**src/rtl/prog_loader.sv**
```systemverilog
// rtl/prog_loader.sv - host-to-RAM program loader that owns the shared bus while it writes
//
// Loads a program into a 2**ADDR_W deep RAM through the machine's shared bus.
// Each host byte takes one MAR write cycle and then one RAM write cycle.
// The CPU is held in clear for the whole session.
//
// Ports:
//   clk       system clock, rising edge
//   clr       asynchronous active-high reset
//   start     begin a session (sampled in IDLE only)
//   len       byte count latched with start, 0 = full RAM depth
//   abort     cancel the session (effective only while waiting for a byte)
//   in_valid  host byte available
//   in_data   host byte
//   in_ready  loader accepts a byte this cycle
//   bus_out   value driven onto the shared bus
//   bus_oe    loader owns the bus
//   marwa     memory-address-register write strobe
//   ramwa     RAM write strobe
//   cpu_hold  CPU held in clear
//   busy      session in progress
//   done      one-cycle pulse on successful completion
//   aborted   one-cycle pulse on abort
//   loaded    bytes written in the current or last session
module prog_loader #(
   parameter int ADDR_W = 4
) (
   input  logic              clk,
   input  logic              clr,
   input  logic              start,
   input  logic [ADDR_W:0]   len,
   input  logic              abort,
   input  logic              in_valid,
   input  logic [7:0]        in_data,
   output logic              in_ready,
   output logic [7:0]        bus_out,
   output logic              bus_oe,
   output logic              marwa,
   output logic              ramwa,
   output logic              cpu_hold,
   output logic              busy,
   output logic              done,
   output logic              aborted,
   output logic [ADDR_W:0]   loaded
);

   typedef enum logic [2:0] {
      S_IDLE = 3'd0,
      S_WAIT = 3'd1,
      S_ADDR = 3'd2,
      S_DATA = 3'd3,
      S_FIN  = 3'd4
   } state_t;

   localparam logic [ADDR_W:0]   DEPTH   = (ADDR_W+1)'(1) << ADDR_W;
   localparam logic [ADDR_W:0]   LEN_ONE = (ADDR_W+1)'(1);
   localparam logic [ADDR_W-1:0] A_ONE   = ADDR_W'(1);

   state_t            state, state_n;
   logic [ADDR_W:0]   len_q;
   logic [ADDR_W-1:0] addr;
   logic [7:0]        byte_q;
   logic [ADDR_W:0]   eff_len;
   logic              last;
   logic              take;

   logic              in_ready_n, bus_oe_n, marwa_n, ramwa_n;
   logic              hold_n, done_n, aborted_n;
   logic [7:0]        bus_out_n;

   // Counts above the RAM depth are clamped so the address can never wrap.
   always_comb begin
      eff_len = len_q;
      if (len_q == '0 || len_q > DEPTH)
         eff_len = DEPTH;
   end

   assign last = ({1'b0, addr} == (eff_len - LEN_ONE));
   // Abort has priority over a byte offered in the same cycle.
   assign take = (state == S_WAIT) && !abort && in_valid;

   always_ff @(posedge clk or posedge clr) begin
      if (clr)
         state <= S_IDLE;
      else
         state <= state_n;
   end

   // Outputs are decoded from the next state so that every output comes
   // straight from a flop and lines up with the state it belongs to.
   always_comb begin
      state_n    = state;
      in_ready_n = 1'b0;
      bus_oe_n   = 1'b0;
      marwa_n    = 1'b0;
      ramwa_n    = 1'b0;
      hold_n     = 1'b0;
      done_n     = 1'b0;
      aborted_n  = 1'b0;
      bus_out_n  = 8'h00;

      case (state)
         S_IDLE: if (start) state_n = S_WAIT;
         S_WAIT: begin
            if (abort)
               state_n = S_IDLE;
            else if (in_valid)
               state_n = S_ADDR;
         end
         S_ADDR: state_n = S_DATA;
         S_DATA: state_n = last ? S_FIN : S_WAIT;
         S_FIN:  state_n = S_IDLE;
         default: state_n = S_IDLE;
      endcase

      in_ready_n = (state_n == S_WAIT);
      marwa_n    = (state_n == S_ADDR);
      ramwa_n    = (state_n == S_DATA);
      bus_oe_n   = marwa_n || ramwa_n;
      hold_n     = (state_n != S_IDLE);
      done_n     = (state_n == S_FIN);
      aborted_n  = (state == S_WAIT) && abort;
      if (marwa_n)
         bus_out_n = 8'(addr);
      else if (ramwa_n)
         bus_out_n = byte_q;
   end

   always_ff @(posedge clk or posedge clr) begin
      if (clr) begin
         len_q    <= '0;
         addr     <= '0;
         byte_q   <= 8'h00;
         loaded   <= '0;
         in_ready <= 1'b0;
         bus_out  <= 8'h00;
         bus_oe   <= 1'b0;
         marwa    <= 1'b0;
         ramwa    <= 1'b0;
         cpu_hold <= 1'b0;
         busy     <= 1'b0;
         done     <= 1'b0;
         aborted  <= 1'b0;
      end else begin
         in_ready <= in_ready_n;
         bus_out  <= bus_out_n;
         bus_oe   <= bus_oe_n;
         marwa    <= marwa_n;
         ramwa    <= ramwa_n;
         cpu_hold <= hold_n;
         busy     <= hold_n;
         done     <= done_n;
         aborted  <= aborted_n;

         if (state == S_IDLE && start) begin
            len_q  <= len;
            addr   <= '0;
            loaded <= '0;
         end
         if (take)
            byte_q <= in_data;
         if (state == S_DATA) begin
            loaded <= loaded + LEN_ONE;
            if (!last)
               addr <= addr + A_ONE;
         end
      end
   end

endmodule

```
**config.mk**
```make
export PLATFORM = ihp-sg13g2
export DESIGN_NAME = prog_loader
export DESIGN_NICKNAME = d
export VERILOG_FILES = /design/src/rtl/prog_loader.sv
export SDC_FILE = /design/constraint.sdc
export NUM_CORES = 1
export LEC_CHECK = 0
export BUFFER_PORTS_ARGS = -buffer_cell sg13g2_buf_2
export CORE_MARGIN = 25
export CORE_UTILIZATION = 50
export CTS_BUF_LIST = sg13g2_buf_4 sg13g2_buf_8
export CTS_CLUSTER_DIAMETER = 100
export DETAILED_ROUTE_END_ITERATION = 10
export PLACE_DENSITY = 0.76
export SETUP_SLACK_MARGIN = 0.3
export SLEW_MARGIN = 10
export SYNTH_ARGS = -nofsm -noshare
export SYNTH_HDL_FRONTEND = slang
export SYNTH_SLANG_ARGS = --single-unit
```
**constraint.sdc**
```tcl
create_clock -name clk -period 2.1 [get_ports clk]
set_input_delay 0.42 -clock clk [delete_from_list [all_inputs] [get_ports clk]]
set_output_delay 0.42 -clock clk [all_outputs]
set_load 0.02 [all_outputs]
```
==> qor.txt <==
Outcome -> finished clean
Standard cell with the maximum stage delay on the critical path -> a221oi_1
Arrival time of data at the critical path endpoint -> 1.58 ns
Setup violators final -> 0
Setup repair after global routing missed its margin -> false
Flop and latch count out of synthesis -> 38
Total congestion overflow after global routing -> 0
Number of placement rows -> 19
Peak supply drop -> 0.00341 V
I/O pin total -> 39
Post-synthesis instance area -> 0.00297 mm²
Required time of the critical path -> 2.18 ns
Floorplan core area -> 0.00548 mm²
Post-CTS Hold Buffers -> 0
Via count of the first global-routing pass -> 1,216
Synthesized netlist cell count -> 144
LEAKAGE -> 143 nW
Critical path start-end classification -> flop to flop
Busiest metal layer after global routing -> Metal2
Antenna viol nets, final -> 0
First-pass GRT wire length -> 7980 µm
Proportion of layout cells with a drive suffix above 1 -> 25.4%
PostCTS Resize Cnt -> 0
Number of buffers added on ports -> 38
Critical path launch point type -> flop
Combinational share of power -> 23.1%
Number of filler instances in the final layout -> 274
Maxcap violations -> 0
Via/cell ratio -> 5.73
Clk Tree Root Cell -> buf_4
Placement-stage worst setup slack -> 0.526 ns
Cells along the critical path -> or3_1 > and2_1 > or3_1 > a221oi_1 > o21ai_1 > o21ai_1
H-tree depth reported by CTS -> 3
Total Nets Final -> 215
Pin count of the biggest net entering global routing -> 9
Synthesis-to-finish area growth -> 17.4%
Net switching fraction of the power -> 23.8%
Worst hold slack after final layout -> 0.274 ns
Unique masters post-synth -> 27
Part of the Yosys area used for sequential elements -> 62.7%
Clock Sink Count -> 38
Yosys warning total -> 1
Worst-Margin Slew -> 0.419 ns
Total iterations of the first detailed-routing run -> 4
CTS tree -> done
Number of buffer and inverter instances along the worst setup path -> 0
Number of pins with negative max-slew slack in the final report -> 0
Area of the multi-input gates -> 989 µm²
Metal4 capacity usage during global routing -> 0%
Worst path setup slack after routing -> 0.606 ns
Die Span Y -> 127 µm
Final worst-path cycle share -> 71.1%
Via Count -> 1,129
Cell Int Power -> 1.74 mW
Cell type group with the largest total delay on the critical path -> compound AO/OA/AOI/OAI gates
Tightest Hold Check Type -> flop to flop
CTS Buf Count -> 9
Largest buffer count on any clock path -> 2
Net load switching power -> 542 µW
Clock Power Share -> 13.7%
Clock-pin slew on the worst setup and hold paths -> 0.04 ns
CP endpoint kind -> flop
Total global-route track usage -> 4.60%
Diode count -> 0
Dominant synthesized flop cell -> dfrbpq_1
Tap cell count -> 0
Post-detailed-route DRC marker count -> 0
Antenna violations before repair -> 0
Max-fanout violation count -> 0
Net count of the mapped netlist -> 162
Share of power burned in registers -> 63.2%
Slew Limit Headroom -> 83.3%
Aggregate routed wire length -> 5000 µm
Number of DRC violations after detailed-routing iteration 0 -> 53
Post CTS Setup Buffer Count -> 0
Final hold violation count -> 0
Setup TNS after final layout -> 0 ns
Initial core utilization -> 54.2%
Die Area -> 0.0161 mm²
Total Power Consumption -> 2.28 mW
Worst Skew -> 0.00460 ns
Maximum fanout count along the critical path -> 7
Area taken by flip-flops and latches -> 0.00186 mm²
Clock latency reported for the late side of the worst-skew pair -> 0.22 ns
Max Freq -> 0.669 GHz
Metal3 track demand over resource -> 7.11%
Overall die width -> 127 µm
Wire per inst -> 25.4 µm
Metal2 capacity usage during global routing -> 11.8%
Max incr delay on CP -> 0.37 ns
Half-perimeter wire length of the detailed placement result -> 3950 µm
Power per unit of standard cell area -> 654 mW/mm²
Routability-driven placement congestion ratio -> 0.523
Post-layout min period -> 1.49 ns
Synth Area per Inst -> 20.6 µm²
[cells by family (layout without fill, tap and decap cells)]
family                 after synthesis  count (layout)  share of synthesized area [%]
AND/OR/NAND/NOR                     42              42                           13.8
flip-flops                          38              38                           62.7
AO/OA/AOI/OAI                       25              25                           8.49
XOR/XNOR                             5               5                           2.45
multiplexers                        14              14                           8.62
buffers and inverters               20              73                           3.97
[metal layers]
metal,wire (µm),up-vias,share of wire [%]
Metal4,66,0,1.3
Metal2,2750,486,55
Metal5,0,-,0
Metal1,-,630,-
Metal3,2190,13,44
[path summary, 6_finish.rpt]
| check | start | to | slack [ns] | cells after the start |
|---|---|---|---|---|
| setup / recovery | len_q[1]$_DFFE_PP0P_ | addr[2]$_DFF_PP0_ | 0.61 | 6 |
| hold / removal | byte_q[6]$_DFFE_PP0P_ | bus_out[6]$_DFF_PP0_ | 0.27 | 1 |
| setup reg to reg | len_q[1]$_DFFE_PP0P_ | addr[2]$_DFF_PP0_ | 0.61 | 6 |
| hold reg to reg | byte_q[6]$_DFFE_PP0P_ | bus_out[6]$_DFF_PP0_ | 0.27 | 1 |
| max in group asynchronous | clr | len_q[4]$_DFFE_PP0P_ | 1.12 | 4 |
| min in group asynchronous | clr | byte_q[6]$_DFFE_PP0P_ | 0.44 | 2 |
[state kept, by name, indices dropped and copies added, names as in the netlist, 4 cells and up]
name / cells
addr: 4
bus_out: 8
byte_q: 8
len_q: 5
loaded: 5
[final cells by class]
cell class / instances / share of cell area, %
Sequential cell: 38 / 53.4
Multi-Input combinational cell: 86 / 28.4
Timing Repair Buffer: 47 / 11.8
Clock buffer: 9 / 3.75
Inverter: 15 / 2.34
Clock inverter: 2 / 0.312
[cell usage after synthesis (2+ instances only)]
library cell / instances / area share [%]
xnor2_1: 4 / 2.0
buf_1: 5 / 1.2
a21o_1: 3 / 1.3
nand4_1: 2 / 0.73
nand2_1: 5 / 1.2
nand2b_1: 3 / 0.92
and2_1: 7 / 2.1
a22oi_1: 5 / 1.8
o21ai_1: 12 / 3.7
dfrbpq_1: 38 / 63
inv_1: 15 / 2.8
or3_1: 2 / 0.86
and3_1: 2 / 0.86
nand3_1: 8 / 2.4
nor2_1: 4 / 0.98
a21oi_1: 4 / 1.2
nand3b_1: 3 / 1.3
mux2_1: 13 / 7.9
[placed cells by master (no fill, tap or decap), types with 3 or more instances in the layout]
master	Yosys	final
nand2_1	5	5
a21oi_1	4	4
nand2b_1	3	3
xnor2_1	4	4
o21ai_1	12	12
inv_1	15	17
buf_4	0	9
a22oi_1	5	5
nand3_1	8	8
buf_2	0	38
and2_1	7	7
nand3b_1	3	3
buf_1	5	9
dfrbpq_1	38	38
a21o_1	3	3
mux2_1	13	13
nor2_1	4	4
[power by group through the flow]
stage	clock [mW]	sequential (mW)	combinational, mW
floorplan	0	1.48	0.319
detailed placement	0	1.46	0.530
CTS	0.323	1.44	0.533
finish	0.312	1.44	0.526
global placement	0	1.45	0.515
global route	0.350	1.47	0.587
[per-stage QoR]
| step | cells | instance area [µm²] | utilization [%] |
|---|---|---|---|
| finish | 197 | 3480 | 63.6 |
| global route | 197 | 3480 | 63.6 |
| CTS | 197 | 3480 | 63.6 |
| detailed placement | 186 | 3340 | 61.0 |
| global placement | 186 | 3340 | 61.0 |
| floorplan | 144 | 2970 | - |
Power figures use the tool's default switching activity.
